**src/rtl/uart_top.sv**
```systemverilog
// uart_top: CPU-register-mapped UART with a one-deep TX holding register and a 2-flop RX synchronizer.
// Default frame is 8N1; defining UART_PARITY_EN adds an even-parity bit on both TX and RX.
module uart_top #(
  parameter int ADDR_LSB          = 0,
  parameter int OPT_MEM_ADDR_BITS = 1
) (
  input  logic       clk,
  input  logic       reset,
  input  logic [7:0] addr,
  input  logic [7:0] din,
  output logic [7:0] dout,
  input  logic       wr_en,
  input  logic       rd_en,
  output logic       tx,
  input  logic       rx
);
  localparam int SEL_W = OPT_MEM_ADDR_BITS + 1;
  localparam logic [SEL_W-1:0] SEL_DATA = SEL_W'(0);
  localparam logic [SEL_W-1:0] SEL_STAT = SEL_W'(1);
  localparam logic [SEL_W-1:0] SEL_DIVL = SEL_W'(2);
  localparam logic [SEL_W-1:0] SEL_DIVH = SEL_W'(3);

  localparam logic [2:0] ST_IDLE   = 3'd0;
  localparam logic [2:0] ST_START  = 3'd1;
  localparam logic [2:0] ST_DATA   = 3'd2;
  localparam logic [2:0] ST_STOP   = 3'd4;
`ifdef UART_PARITY_EN
  localparam logic [2:0] ST_PARITY = 3'd3;
`endif

  logic [SEL_W-1:0] sel;
  logic             wr_data, rd_data, rd_stat;
  logic [15:0]      div;
  logic             unused_addr;

  logic [2:0]  tx_state;
  logic [15:0] tx_cnt;
  logic [2:0]  tx_idx;
  logic [7:0]  tx_hold, tx_shift;
  logic        tx_full, tx_busy, tx_tick, tx_par;

  logic        sync1, sync2, rx_prev;
  logic [2:0]  rx_state;
  logic [15:0] rx_cnt;
  logic [2:0]  rx_idx;
  logic [7:0]  rx_shift, rx_data;
  logic        rx_tick, rx_valid, rx_overrun, rx_frame_err, rx_parity_err;

  assign sel         = addr[ADDR_LSB+OPT_MEM_ADDR_BITS:ADDR_LSB];
  assign unused_addr = ^addr;
  assign wr_data     = wr_en && (sel == SEL_DATA);
  assign rd_data     = rd_en && (sel == SEL_DATA);
  assign rd_stat     = rd_en && (sel == SEL_STAT);
  assign tx_tick     = (tx_cnt == '0);
  assign rx_tick     = (rx_cnt == '0);
  assign tx_busy     = (tx_state != ST_IDLE);

  always_ff @(posedge clk or posedge reset) begin
    if (reset) begin
      div <= 16'd867;
    end else if (wr_en && sel == SEL_DIVL) begin
      div[7:0] <= din;
    end else if (wr_en && sel == SEL_DIVH) begin
      div[15:8] <= din;
    end
  end

  // Bit timers reload from div at each bit boundary, so divisor writes apply to the next bit.
  always_ff @(posedge clk or posedge reset) begin
    if (reset) begin
      tx_state <= ST_IDLE;
      tx_cnt   <= '0;
      tx_idx   <= '0;
      tx_hold  <= '0;
      tx_shift <= '0;
      tx_full  <= 1'b0;
      tx_par   <= 1'b0;
    end else begin
      if (wr_data && !tx_full) begin
        tx_hold <= din;
        tx_full <= 1'b1;
      end
      if (!tx_tick) tx_cnt <= tx_cnt - 16'd1;
      case (tx_state)
        ST_IDLE: if (tx_full) begin
          tx_state <= ST_START;
          tx_shift <= tx_hold;
          tx_par   <= ^tx_hold;
          tx_full  <= 1'b0;
          tx_cnt   <= div;
        end
        ST_START: if (tx_tick) begin
          tx_state <= ST_DATA;
          tx_idx   <= '0;
          tx_cnt   <= div;
        end
        ST_DATA: if (tx_tick) begin
          tx_shift <= {1'b0, tx_shift[7:1]};
          tx_idx   <= tx_idx + 3'd1;
          tx_cnt   <= div;
          if (tx_idx == 3'd7) begin
`ifdef UART_PARITY_EN
            tx_state <= ST_PARITY;
`else
            tx_state <= ST_STOP;
`endif
          end
        end
`ifdef UART_PARITY_EN
        ST_PARITY: if (tx_tick) begin
          tx_state <= ST_STOP;
          tx_cnt   <= div;
        end
`endif
        ST_STOP: if (tx_tick) begin
          if (tx_full) begin
            tx_state <= ST_START;
            tx_shift <= tx_hold;
            tx_par   <= ^tx_hold;
            tx_full  <= 1'b0;
            tx_cnt   <= div;
          end else begin
            tx_state <= ST_IDLE;
          end
        end
        default: tx_state <= ST_IDLE;
      endcase
    end
  end

  always_comb begin
    tx = 1'b1;
    case (tx_state)
      ST_START:  tx = 1'b0;
      ST_DATA:   tx = tx_shift[0];
`ifdef UART_PARITY_EN
      ST_PARITY: tx = tx_par;
`endif
      default:   tx = 1'b1;
    endcase
  end

`ifndef UART_PARITY_EN
  assign rx_parity_err = 1'b0;
`endif

  always_ff @(posedge clk or posedge reset) begin
    if (reset) begin
      sync1        <= 1'b1;
      sync2        <= 1'b1;
      rx_prev      <= 1'b1;
      rx_state     <= ST_IDLE;
      rx_cnt       <= '0;
      rx_idx       <= '0;
      rx_shift     <= '0;
      rx_data      <= '0;
      rx_valid     <= 1'b0;
      rx_overrun   <= 1'b0;
      rx_frame_err <= 1'b0;
`ifdef UART_PARITY_EN
      rx_parity_err <= 1'b0;
`endif
    end else begin
      sync1   <= rx;
      sync2   <= sync1;
      rx_prev <= sync2;
      // Read-clears come first so that a set event later in this block wins.
      if (rd_data) rx_valid <= 1'b0;
      if (rd_stat) begin
        rx_overrun   <= 1'b0;
        rx_frame_err <= 1'b0;
`ifdef UART_PARITY_EN
        rx_parity_err <= 1'b0;
`endif
      end
      if (!rx_tick) rx_cnt <= rx_cnt - 16'd1;
      case (rx_state)
        ST_IDLE: if (rx_prev && !sync2) begin
          rx_state <= ST_START;
          rx_cnt   <= {1'b0, div[15:1]};
        end
        ST_START: if (rx_tick) begin
          if (sync2) begin
            rx_state <= ST_IDLE;
          end else begin
            rx_state <= ST_DATA;
            rx_idx   <= '0;
            rx_cnt   <= div;
          end
        end
        ST_DATA: if (rx_tick) begin
          rx_shift <= {sync2, rx_shift[7:1]};
          rx_idx   <= rx_idx + 3'd1;
          rx_cnt   <= div;
          if (rx_idx == 3'd7) begin
`ifdef UART_PARITY_EN
            rx_state <= ST_PARITY;
`else
            rx_state <= ST_STOP;
`endif
          end
        end
`ifdef UART_PARITY_EN
        ST_PARITY: if (rx_tick) begin
          if (sync2 != ^rx_shift) rx_parity_err <= 1'b1;
          rx_state <= ST_STOP;
          rx_cnt   <= div;
        end
`endif
        ST_STOP: if (rx_tick) begin
          rx_state <= ST_IDLE;
          if (!sync2) rx_frame_err <= 1'b1;
          if (!rx_valid || rd_data) begin
            rx_data  <= rx_shift;
            rx_valid <= 1'b1;
          end else begin
            rx_overrun <= 1'b1;
          end
        end
        default: rx_state <= ST_IDLE;
      endcase
    end
  end

  always_comb begin
    dout = '0;
    case (sel)
      SEL_DATA: dout = rx_data;
      SEL_STAT: dout = {2'b00, rx_parity_err, rx_frame_err, rx_overrun, rx_valid, tx_full, tx_busy};
      SEL_DIVL: dout = div[7:0];
      SEL_DIVH: dout = div[15:8];
      default:  dout = '0;
    endcase
  end

endmodule

```
**config.mk**
```make
export PLATFORM = ihp-sg13g2
export DESIGN_NAME = uart_top
export DESIGN_NICKNAME = d
export VERILOG_FILES = /design/src/rtl/uart_top.sv
export SDC_FILE = /design/constraint.sdc
export NUM_CORES = 1
export LEC_CHECK = 0
export BUFFER_PORTS_ARGS = -buffer_cell sg13g2_buf_2
export CAP_MARGIN = 20
export CELL_PAD_IN_SITES_DETAIL_PLACEMENT = 2
export CELL_PAD_IN_SITES_GLOBAL_PLACEMENT = 2
export CORE_ASPECT_RATIO = 0.75
export CORE_UTILIZATION = 40
export CTS_CLUSTER_DIAMETER = 40
export DETAILED_ROUTE_END_ITERATION = 12
export PLACE_DENSITY = 0.8
export SLEW_MARGIN = 40
export SYNTH_ARGS = -nofsm -noshare
export SYNTH_HDL_FRONTEND = slang
export SYNTH_SLANG_ARGS = --single-unit
```
**constraint.sdc**
```tcl
create_clock -name clk -period 2.45 [get_ports clk]
set_input_delay 0.245 -clock clk [delete_from_list [all_inputs] [get_ports clk]]
set_output_delay 0.245 -clock clk [all_outputs]
set_load 0.01 [all_outputs]
```
==> metrics.md, run 1 <==
| Metric | Value |
|---|---|
| Result of the run | `finished with violations` |
| Violated checks | `fanout limit` |
| Smallest setup slack after layout | `0.482 ns` |
| DR WL Metal4 | `approximately 240 microns` |
| Diode count | `0` |
| Routed length per instance | `approximately 35 microns` |
| Pwr dens | `around 520 mW/mm^2` |
| Hold violation count in the final report | `0` |
| Max-cap violations | `0` |
| CTS buffer count | `17` |
| Number of detailed-route iterations in the first pass | `4` |
| Worst R2R Start | `rx_cnt[0]` |
| Number of max-fanout violations in the final report | `1` |
| Routed Antenna Nets | `0` |
| Post-synth design cell area | `~0.0090 sq mm` |
| Flop and latch count out of synthesis | `approximately 100` |
| Worst slew margin relative to its limit | `about four fifths` |
| Area fraction in and, or, nand and nor cells after synthesis | `~15%` |
| Vias in the first global route | `~4,200` |
| Mux contribution to synthesized area | `around 11%` |
| Worst setup skew after layout | `roughly 0.0045 ns` |
| Sort of element at the end of the critical path | `flop` |
| Core area | `roughly 0.022 sq mm` |
| Number of vias per cell after detailed routing | `7.08` |
| Root buffer cell | `buf_8` |
| Instance count along the most critical hold path | `2` |
| Post-CTS sizing | `0` |
| Max Fanout on Critical Path | `8` |
| Destination of the worst hold path | `sync1` |
| All-layer global routing usage | `7.63%` |
| Clock latency reported for the late side of the worst-skew pair | `approximately 0.3 ns` |
| Count of filler cells inserted in the layout | `about 1,400` |
| Area of placed instances | `approximately 0.009 sq mm` |
| Slack of the worst reg-to-reg path | `0.48 ns` |
| RSZ-0062 raised after global routing | `no` |
| Initial antenna violation count | `0` |
| Post-layout net count | `~540` |
| Largest family of logic cells by synthesized area | `simple AND/OR/NAND/NOR gates` |
| Grt total ovfl | `0` |
| Die boundary height | `165 microns` |
| Well tap count | `0` |
| Distinct cells, synth | `34` |
| Bufs on Longest Clock Path | `2` |
| Routed length on Metal2 | `just under 10 mm` |
| Global-route wire length before repair | `~29 mm` |
| Share of the cycle needed by the critical path after routing | `roughly 80%` |
| CTS tree | `built` |
| Seq/Total Area, Yosys | `~54%` |
| Die area | `about 0.034 sq mm` |
| Mean instance size in the synthesized netlist | `19.0 sq um` |
| Max Freq | `between 0.5 and 0.6 GHz` |
| Clock transition at path regs | `0.03 ns` |
| Cell area after layout | `~0.01 sq mm` |
| Placed Instances | `approximately 500` |
| Crit start category | `flop` |
| Layout area overhead | `10.6%` |
| Placer Congestion | `between 0.4 and 0.5` |
| Final HPWL DP | `13.5 mm` |
| Max VDD drop | `0.00651 V` |
| Syn Nets | `between 400 and 500` |
| XOR/XNOR share of the synthesized area | `under 10%` |
| First-iteration detailed-routing DRC count | `~200` |
| Syn. warnings | `1` |
| Initial standard-cell utilization of the core | `between 40% and 50%` |
| Endpoint required time on the critical path | `around 2.6 ns` |
| Period minus WS final | `around 2.0 ns` |
| Total negative slack | `0 ns` |
| PortBufs | `23` |
| Residual DRC | `0` |
| P_leak | `approximately 800 nW` |
| Post-layout util | `between 40% and 50%` |
| Number of buffers inserted for hold repair after clock tree synthesis | `0` |
| Max-slew violation total from the final report | `0` |
| Width of the die | `about 210 microns` |
| Cell depth of the worst flop-to-flop path | `5` |
| Boundary Pins | `30` |
| Hold Startpoint | `rx` |
| Aggregate routed wire length | `18.4 mm` |
| Minimum setup slack after placement | `approximately 0.48 ns` |
| Reg2reg end | `rx_data[4]` |
| Worst hold path type | `input port to flop` |
| Layout cell share with drive strength beyond 1 | `9.02%` |
| Final std cells w/o fill | `roughly 530` |
| Total clock sinks | `between 90 and 100` |
| H-tree lvl count | `4` |
| First element of the critical path | `rx_cnt[0]` |
| Fraction of the mapped netlist area in compound gates | `between 10% and 20%` |
| Setup repair bufs after CTS | `0` |
| Tightest Pin Transition | `0.503 ns` |
| Data arrival at the endpoint of the critical path | `2.15 ns` |
| Count of endpoints failing setup in the final report | `0` |
| Number of core rows | `34` |
| Routed via count | `around 3,800` |
| Routed Metal3 length | `~8.3 mm` |
| Largest net degree at the start of global routing | `17` |
| Crit path kind | `flop to flop` |
| Cell count after synthesis | `474` |
-- power breakdown --
part | internal, mW | switching, mW
registers | 2.73 | 0.259
logic | 0.370 | 0.380
clock network | 0.994 | 0.500
total | 4.09 | 1.14
-- metrics by stage --
step / hold WS (ns) / power [mW]
after floorplan: 0.184 / 3.50
final: 0.0489 / 5.23
after CTS: 0.0281 / 5.26
after detailed placement: 0.190 / 3.74
after global placement: 0.186 / 3.67
after global routing: 0.0266 / 5.44
-- how the worst max path moves through the flow --
stage | end | slack, ns | cells after the start
floorplan | div[0] | 0.29 | 1
global placement | rx_data[6] | 0.58 | 5
detailed placement | rx_data[7] | 0.48 | 5
CTS | rx_data[4] | 0.45 | 5
global route | rx_data[2] | 0.32 | 5
finish | rx_data[4] | 0.48 | 5
-- flip-flops by register name, summed over array words and instances (netlist names), 3 cells and up --
register	cells
div	16
rx_cnt	16
tx_cnt	16
rx_data	8
rx_shift	8
tx_hold	8
tx_shift	8
rx_idx	3
rx_state	3
tx_idx	3
tx_state	3
-- cells in the mapped netlist --
master	number	area (sq um)
nor3_2	1	16.3
a221oi_1	1	14.5
nor4_1	5	54.4
or2_1	2	18.1
nand3b_1	3	38.1
and4_1	1	14.5
nand4_1	11	120
nor2_1	16	116
a22oi_1	20	217
or4_2	1	16.3
a21oi_1	19	172
buf_2	7	63.5
xnor2_1	8	116
buf_1	15	109
or2_2	1	10.9
mux2_1	48	871
inv_1	24	131
nor4_2	5	109
nand2b_1	7	63.5
or3_1	4	50.8
nand3_1	15	136
nand2_1	30	218
xor2_1	5	72.6
mux4_1	4	152
a21o_1	13	165
buf_8	4	94.3
buf_4	4	58.1
nor3_1	16	145
and3_1	5	63.5
o21ai_1	63	572
or4_1	4	58.1
and2_1	7	63.5
dfrbpq_1	99	4850
nor2b_1	6	54.4
-- layout by cell type, fill, tap and decap left out, types with 2 or more instances in the layout --
cell type / n
and2_1: 7
a22oi_1: 20
inv_1: 37
and3_1: 5
nand3_1: 15
nor3_1: 16
mux2_1: 48
nand2_1: 30
nor4_2: 5
buf_16: 16
buf_1: 35
o21ai_1: 63
or2_1: 2
dfrbpq_1: 99
nor4_1: 5
nand4_1: 11
mux4_1: 4
a21o_1: 13
or3_1: 4
nor2_1: 16
nor2b_1: 6
buf_2: 23
xnor2_1: 8
or4_1: 4
a21oi_1: 19
xor2_1: 5
nand3b_1: 3
nand2b_1: 7
-- kinds of logic (layout without fill, tap and decap cells) --
family | Yosys count | after routing
AO/OA/AOI/OAI | 116 | 116
flip-flops | 99 | 99
AND/OR/NAND/NOR | 140 | 140
multiplexers | 52 | 52
XOR/XNOR | 13 | 13
buffers and inverters | 54 | 112
-- layer usage --
layer   part of all wire (%)  global-route usage, %  vias up
Metal1                     -                      -     1899
Metal5                 0.038                      0        -
Metal4                   1.3                  0.302        2
Metal3                    45                   12.3       46
Metal2                    53                   18.7     1819
-- worst max-delay path, cell delays in order, from the launching register on --
cell and delay, ns:
dfrbpq_1 0.24, nor4_2 0.31, nand3_1 0.40, nor3_2 0.32, and3_1 0.36, mux2_1 0.22
-- layout make-up --
cell class	instances	area, sq um	area share [%]
Clock buffer	17	749	7.51
Clock inverter	13	70.8	0.709
Inverter	24	131	1.31
Multi-Input combinational cell	321	3720	37.3
Sequential cell	99	4850	48.6
Timing Repair Buffer	58	463	4.63
No activity file was read; power rests on OpenSTA's default activity.
==> run 2: changes to the inputs <==
- ABC_AREA: not set -> 1
- PLACE_DENSITY: 0.8 -> 0.85
- clock period: 2.45 -> 1.96 ns (I/O delays scaled with it)
==> run 2 against run 1 <==
Against the previous run:
- the flow still finishes with violations (fanout limit)
- critical path depth increased by 10
- global-route usage increased by 0.95 points
- combinational power increased by 130%
- count of clock-buffer cells in the layout unchanged
- critical path type unchanged
- largest cell class unchanged
- largest power group unchanged
==> metrics.md, run 2 <==
| Metric | Value |
|---|---|
| Bufs and invs on worst path | `3` |
| Destination of the worst hold path | `div[6]` |
| Syn. warnings | `1` |
| Total clock sinks | `99` |
| Worst setup skew after layout | `between 0.005 and 0.006 ns` |
| Grt total ovfl | `0` |
| Net switching component of the power | `roughly 2.0 mW` |
| Post-synth design cell area | `just over 0.009 sq mm` |
| Placed Instances | `667` |
| Vias in the first global route | `~4,900` |
| Core area | `~0.022 sq mm` |
| Hold Startpoint | `din[6]` |
| First-iteration detailed-routing DRC count | `197` |
| Data arrival at the endpoint of the critical path | `around 2.1 ns` |
| Crit path kind | `flop to flop` |
| Number of vias per cell after detailed routing | `6.29` |
| P_leak | `757 nW` |
| CTS buffer count | `17` |
| Boundary Pins | `30` |
| Final std cells w/o fill | `between 700 and 800` |
| PortBufs | `23` |
| RSZ-0062 raised after global routing | `yes` |
| Root buffer cell | `buf_8` |
| Commonest register cell after synthesis | `dfrbpq_1` |
| Slack of the worst reg-to-reg path | `roughly 0.023 ns` |
| Number of max-fanout violations in the final report | `1` |
| Well tap count | `0` |
| Synth area leader | `dfrbpq_1` |
| Worst R2R Start | `tx_cnt[1]` |
| Top area cells in the synthesized netlist | `dfrbpq_1, nand2_1, nand3_1` |
| Reg2reg end | `tx_shift[2]` |
| Residual DRC | `0` |
| Seq/Total Area, Yosys | `about 53%` |
| Routed Antenna Nets | `0` |
| Width of the die | `roughly 210 microns` |
| Layout area overhead | `20.9%` |
| All-layer global routing usage | `under 10%` |
| Layout cell share with drive strength beyond 1 | `12.8%` |
| Clk network pwr share | `between 20% and 30%` |
| Share of the cycle needed by the critical path after routing | `98.8%` |
| CP max-delay cell | `dfrbpq_2` |
| Number of core rows | `34` |
| Commonest cells in the netlist | `nand2_1, dfrbpq_1, nand3_1` |
| Pwr dens | `about 670 mW/mm^2` |
| Global-route wire length before repair | `33.8 mm` |
| Max Freq | `0.516 GHz` |
| Die area | `roughly 0.035 sq mm` |
| Post-layout net count | `~760` |
| Die boundary height | `approximately 170 microns` |
| Routed length per instance | `31.7 microns` |
| Crit path largest cell delay | `roughly 0.19 ns` |
| Distinct cells, synth | `24` |
| Library cell with the highest instance count after synthesis | `nand2_1` |
| Initial standard-cell utilization of the core | `40.7%` |
| Max-slew violation total from the final report | `0` |
| Share of power burned in registers | `between 50 and 60%` |
| Largest registers ranked by flip-flop count | `div x16, rx_cnt x16, tx_cnt x16` |
| Worst hold path type | `input port to flop` |
| Bufs on Longest Clock Path | `2` |
| Clock latency reported for the late side of the worst-skew pair | `around 0.3 ns` |
| Endpoint required time on the critical path | `between 2 and 2.5 ns` |
| Commonest non-fill, non-tap cells in the layout | `nand2_1, dfrbpq_1, nand3_1` |
| Hold violation count in the final report | `0` |
| Switching portion of total power | `a little over a quarter` |
| Sort of element at the end of the critical path | `flop` |
| Crit start category | `flop` |
| Gate power share | `roughly 23%` |
| Critical-path cell list | `nor2_2 > nand3_1 > nor3_2 > nand3_1 > nor3_2 > nand3_1 > nor3_2 > nand3_1 > buf_4 > buf_2 > nand2_2 > nand2_2 > buf_1 > nand2_2 > nand2_1` |
| Proportion of netlist area held by the largest area contributor | `53.5%` |
| Max VDD drop | `approximately 0.011 V` |
| Final HPWL DP | `around 15 mm` |
| Largest net degree at the start of global routing | `17` |
| Max Fanout on Critical Path | `5` |
| Violated checks | `fanout limit` |
| CTS tree | `built` |
| Instance count along the most critical hold path | `2` |
| Worst slew margin relative to its limit | `81.3%` |
| Syn Nets | `between 600 and 700` |
| Flop and latch count out of synthesis | `a little under 100` |
| Placer Congestion | `between 0.4 and 0.5` |
| Routed via count | `4,689` |
| Cell count after synthesis | `around 600` |
| Period minus WS final | `1.94 ns` |
| Total negative slack | `0 ns` |
| Aggregate routed wire length | `23.6 mm` |
| Leading cell type in the layout, fill and taps excluded | `nand2_1` |
| Mean instance size in the synthesized netlist | `15.1 sq um` |
| Family with the most delay on the worst path | `simple AND/OR/NAND/NOR gates` |
| Tightest Pin Transition | `about 0.47 ns` |
| Diode count | `0` |
| Max-cap violations | `0` |
| Number of detailed-route iterations in the first pass | `4` |
| Cell Int Power | `5.39 mW` |
| Cell depth of the worst flop-to-flop path | `15` |
| Count of endpoints failing setup in the final report | `0` |
| Clock transition at path regs | `~0.03 ns` |
| Cell type with the highest occurrence count on the critical path | `nand3_1` |
| Initial antenna violation count | `0` |
| Result of the run | `finished with violations` |
| H-tree lvl count | `4` |
-- run 2: changes by cell type after synthesis, moves of 15 or more --
cell     delta
inv_1      +40
nand2_1   +151
o21ai_1    -15
mux2_1     -39
a22oi_1    -15
nand3_1    +74
-- run 2: layout make-up --
class / count / area, sq um
fillers: 1426 / 11300
flip-flops and latches: 99 / 4850
multi-input cells: 418 / 3730
repair buffers: 132 / 1190
clock buffers: 17 / 749
inverters: 66 / 370
clock inverters: 13 / 70.8
-- run 2: worst max path at each step --
stage / start / end / depth (start not counted)
final: tx_cnt[1] / tx_shift[2] / 15
after global routing: tx_cnt[1] / tx_shift[2] / 15
after CTS: tx_cnt[1] / tx_cnt[15] / 13
after detailed placement: rx_cnt[0] / rx_data[5] / 10
after global placement: rx_cnt[0] / rx_cnt[2] / 12
after floorplan: tx_cnt[1] / tx_cnt[12] / 14
-- run 2: routing by layer --
layer	share of wire [%]	track usage, %	routed length, microns	vias to the layer above
Metal2	58	23.1	13600	2298
Metal4	3.0	0.0672	701	0
Metal3	40	12.6	9330	86
Metal1	-	-	-	2305
Metal5	0	0	0	-
-- run 2: worst register-to-register path, stage by stage, from the launching register on --
cell	delay (ns)
dfrbpq_2	0.19
nor2_2	0.07
nand3_1	0.14
nor3_2	0.12
nand3_1	0.16
nor3_2	0.14
nand3_1	0.16
nor3_2	0.13
nand3_1	0.12
buf_4	0.11
buf_2	0.10
nand2_2	0.07
nand2_2	0.07
buf_1	0.11
nand2_2	0.04
nand2_1	0.07
-- run 2: logic make-up (layout without fill, tap and decap cells) --
| group | count (synthesis) | in the layout | share of synthesized area [%] |
|---|---|---|---|
| mux | 9 | 9 | 1.80 |
| xor+xnor | 16 | 16 | 2.56 |
| flops | 99 | 99 | 53.5 |
| buf+inv | 85 | 228 | 6.08 |
| compound gates | 68 | 68 | 6.94 |
| simple gates | 325 | 325 | 29.1 |
-- run 2: what timing repair did --
item	CTS	global route
setup buffers	27	27
hold buffers	1	0
cloned	0	0
pin swaps	10	18
endpoints found under the hold margin	1	0
gates resized for setup	16	24
endpoints found under the setup margin	60	70
-- run 2: power by group through the flow --
stage                     logic, mW  clock network, mW  registers [mW]
after floorplan                1.05                  0            3.66
after global placement         1.34                  0            3.72
after detailed placement       1.46                  0            3.74
after CTS                      1.58               1.90            3.73
after global routing           1.91               2.00            3.78
final                          1.70               1.90            3.74
-- run 2: through the flow --
| step | util [%] | instance area [sq um] | setup slack [ns] | hold WS, ns | power, mW |
|---|---|---|---|---|---|
| 3_5_place_dp | 43.0 | 9580 | -0.160 | 0.187 | 5.20 |
| 4_1_cts | 48.0 | 10700 | 0.00215 | 0.0418 | 7.22 |
| 2_1_floorplan | - | 9070 | 0.139 | 0.184 | 4.72 |
| 3_3_place_gp | 43.0 | 9580 | -0.0336 | 0.185 | 5.06 |
| 6_report | 49.2 | 11000 | 0.0229 | 0.0527 | 7.34 |
| 5_1_grt | 49.2 | 11000 | -0.156 | 0.0432 | 7.69 |
==> run 3: changes to the inputs <==
- SLEW_MARGIN: 40 -> 20
- clock period: 1.96 -> 1.9 ns (I/O delays scaled with it)
==> run 3 against run 2 <==
Against the previous run:
- the run still ends with fanout limit unresolved
- power rose by 2.9%
- first-iteration DRC count fell by 10%
- count of clock-buffer cells in the layout did not move
- final area fell by 0.65%
- sequential share of layout area rose by 0.29 points
- critical path type unchanged
- largest cell class unchanged
- clock power rose by 3%
- critical endpoint is now rx_cnt[13]
==> metrics.md, run 3 (synthesis results as in run 2) <==
| Metric | Value |
|---|---|
| Result of the run | `finished with violations` |
| Violated checks | `fanout limit` |
| Max Freq | `~0.56 GHz` |
| Diode count | `0` |
| Commonest non-fill, non-tap cells in the layout | `nand2_1, dfrbpq_1, nand3_1` |
| Smallest setup slack after layout | `around 0.12 ns` |
| All-layer global routing usage | `between 8 and 9%` |
| Number of core rows | `34` |
| Worst hold path type | `input port to flop` |
| Root buffer cell | `buf_8` |
| Crit path largest cell delay | `0.19 ns` |
| Routed length per instance | `28.8 microns` |
| First element of the critical path | `rx_cnt[1]` |
| Crit start category | `flop` |
| RSZ-0062 raised after global routing | `yes` |
| Largest net degree at the start of global routing | `17` |
| Core area | `between 0.02 and 0.025 sq mm` |
| Setup crit end | `rx_cnt[13]` |
| Global-route wire length before repair | `32.6 mm` |
| Initial standard-cell utilization of the core | `40.7%` |
| Cell area after layout | `0.0109 sq mm` |
| Width of the die | `approximately 210 microns` |
| GR Util Metal4 | `less than 1%` |
| First-iteration detailed-routing DRC count | `177` |
| Aggregate routed wire length | `21.2 mm` |
| Vias in the first global route | `around 4,700` |
| Slack of the worst reg-to-reg path | `0.12 ns` |
| Layout cell share with drive strength beyond 1 | `13.5%` |
| Cell type with the highest occurrence count on the critical path | `nand4_1` |
| Routed via count | `between 4,000 and 5,000` |
| CTS buffer count | `17` |
| Leading cell type in the layout, fill and taps excluded | `nand2_1` |
| CP max-delay cell | `dfrbpq_1` |
| Placer Congestion | `roughly 0.48` |
| Layout area overhead | `20.1%` |
| Share of the cycle needed by the critical path after routing | `between 90 and 100%` |
| Area of placed instances | `0.00957 sq mm` |
| Top Usage Layer GRT | `Metal2` |
| Sort of element at the end of the critical path | `flop` |
| Worst R2R Start | `rx_cnt[1]` |
| Number of vias per cell after detailed routing | `between 6 and 7` |
| Max Fanout on Critical Path | `6` |
| Endpoint required time on the critical path | `2.06 ns` |
| Crit path kind | `flop to flop` |
| Max-cap violations | `0` |
| Max-slew violation total from the final report | `0` |
| Die boundary height | `between 150 and 200 microns` |
| Final HPWL DP | `around 15 mm` |
| Reg2reg end | `rx_cnt[13]` |
| Grt total ovfl | `0` |
| Clock latency reported for the late side of the worst-skew pair | `~0.3 ns` |
| Tightest Pin Transition | `~0.43 ns` |
| Die area | `approximately 0.035 sq mm` |
| Number of max-fanout violations in the final report | `1` |
| P_leak | `around 760 nW` |
| Max VDD drop | `between 0.01 and 0.015 V` |
| Largest registers ranked by flip-flop count | `div x16, rx_cnt x16, tx_cnt x16` |
| Minimum setup slack after placement | `-0.123 ns` |
| Boundary Pins | `30` |
| Critical-path cell list | `nor2_2 > nand4_1 > nor3_2 > nand4_1 > nor3_2 > nand4_1 > buf_2 > nor2_2 > buf_8 > nor2_1 > buf_2 > nand2_1 > nand3_1` |
| CTS tree | `built` |
| Clock transition at path regs | `0.03 ns` |
| Data arrival at the endpoint of the critical path | `1.94 ns` |
| Total clock sinks | `between 90 and 100` |
| Hold violation count in the final report | `0` |
| H-tree lvl count | `4` |
| Period minus WS final | `around 1.8 ns` |
| Pwr dens | `around 700 mW/mm^2` |
| Global-route track usage on Metal3 | `12.0%` |
| Number of detailed-route iterations in the first pass | `4` |
| Routed Antenna Nets | `0` |
| Instance count along the most critical hold path | `2` |
| PortBufs | `23` |
| Residual DRC | `0` |
| Cell depth of the worst flop-to-flop path | `13` |
| Initial antenna violation count | `0` |
| Worst slew margin relative to its limit | `between 80% and 90%` |
| Well tap count | `0` |
| Worst setup skew after layout | `between 0.006 and 0.007 ns` |
| Post-layout net count | `745` |
| Count of endpoints failing setup in the final report | `0` |
| Bufs on Longest Clock Path | `2` |
| Total Power Consumption | `7.56 mW` |
| Metal2 Track Usage GR | `approximately 22%` |
-- run 3: cell count changes in the layout (fill, tap and decap cells not counted), sizes merged --
| cell | previous run | this run |
|---|---|---|
| buf | 148 | 138 |
-- run 3: final cells by class --
cell class,count,area [sq um]
Clock buffer,17,749
Clock inverter,13,70.8
Fill cell,1446,11400
Inverter,66,368
Multi-Input combinational cell,418,3750
Sequential cell,99,4850
Timing Repair Buffer,122,1090
-- run 3: report_power, final --
part	internal (mW)	switching, mW	total [mW]
clock network	1.28	0.664	1.95
registers	3.59	0.274	3.86
logic	0.711	1.04	1.75
total	5.58	1.98	7.56
-- run 3: stage by stage --
step                      setup TNS, ns  hold slack [ns]  util (%)  std cells
after global routing             -0.642           0.0522      48.9        735
after global placement           -0.736            0.185      43.0        670
final                                 0           0.0637      48.9        735
after floorplan                       0            0.184         -        602
after CTS                             0           0.0590      47.2        711
after detailed placement          -3.11            0.188      43.0        670
-- run 3: worst min path at each step --
stage	from	end	slack (ns)
2_1_floorplan	sync1	sync2	0.18
3_3_place_gp	sync1	sync2	0.19
3_5_place_dp	sync1	sync2	0.19
4_1_cts	din[0]	div[0]	0.06
5_1_grt	din[6]	div[6]	0.05
6_report	din[0]	div[0]	0.06
-- run 3: worst max-delay path, delay by kind of cell, from the launching register on --
kind,cells,cell delay (ns)
DFF,1,0.19
buffers and inverters,3,0.34
and+or+nand+nor,10,1.13
-- run 3: metal layers --
metal	share of wire, %	wire [microns]	up-vias
Metal5	0	0	-
Metal4	1.8	388	0
Metal3	41	8730	56
Metal2	57	12100	2075
Metal1	-	-	2287
-- run 3: what timing repair did --
item,4_1_cts,5_1_grt
resized for setup,6,40
pin swaps,12,23
hold buffers,1,0
setup endpoints to repair,58,67
setup buffers,10,24
hold endpoints to repair,1,0
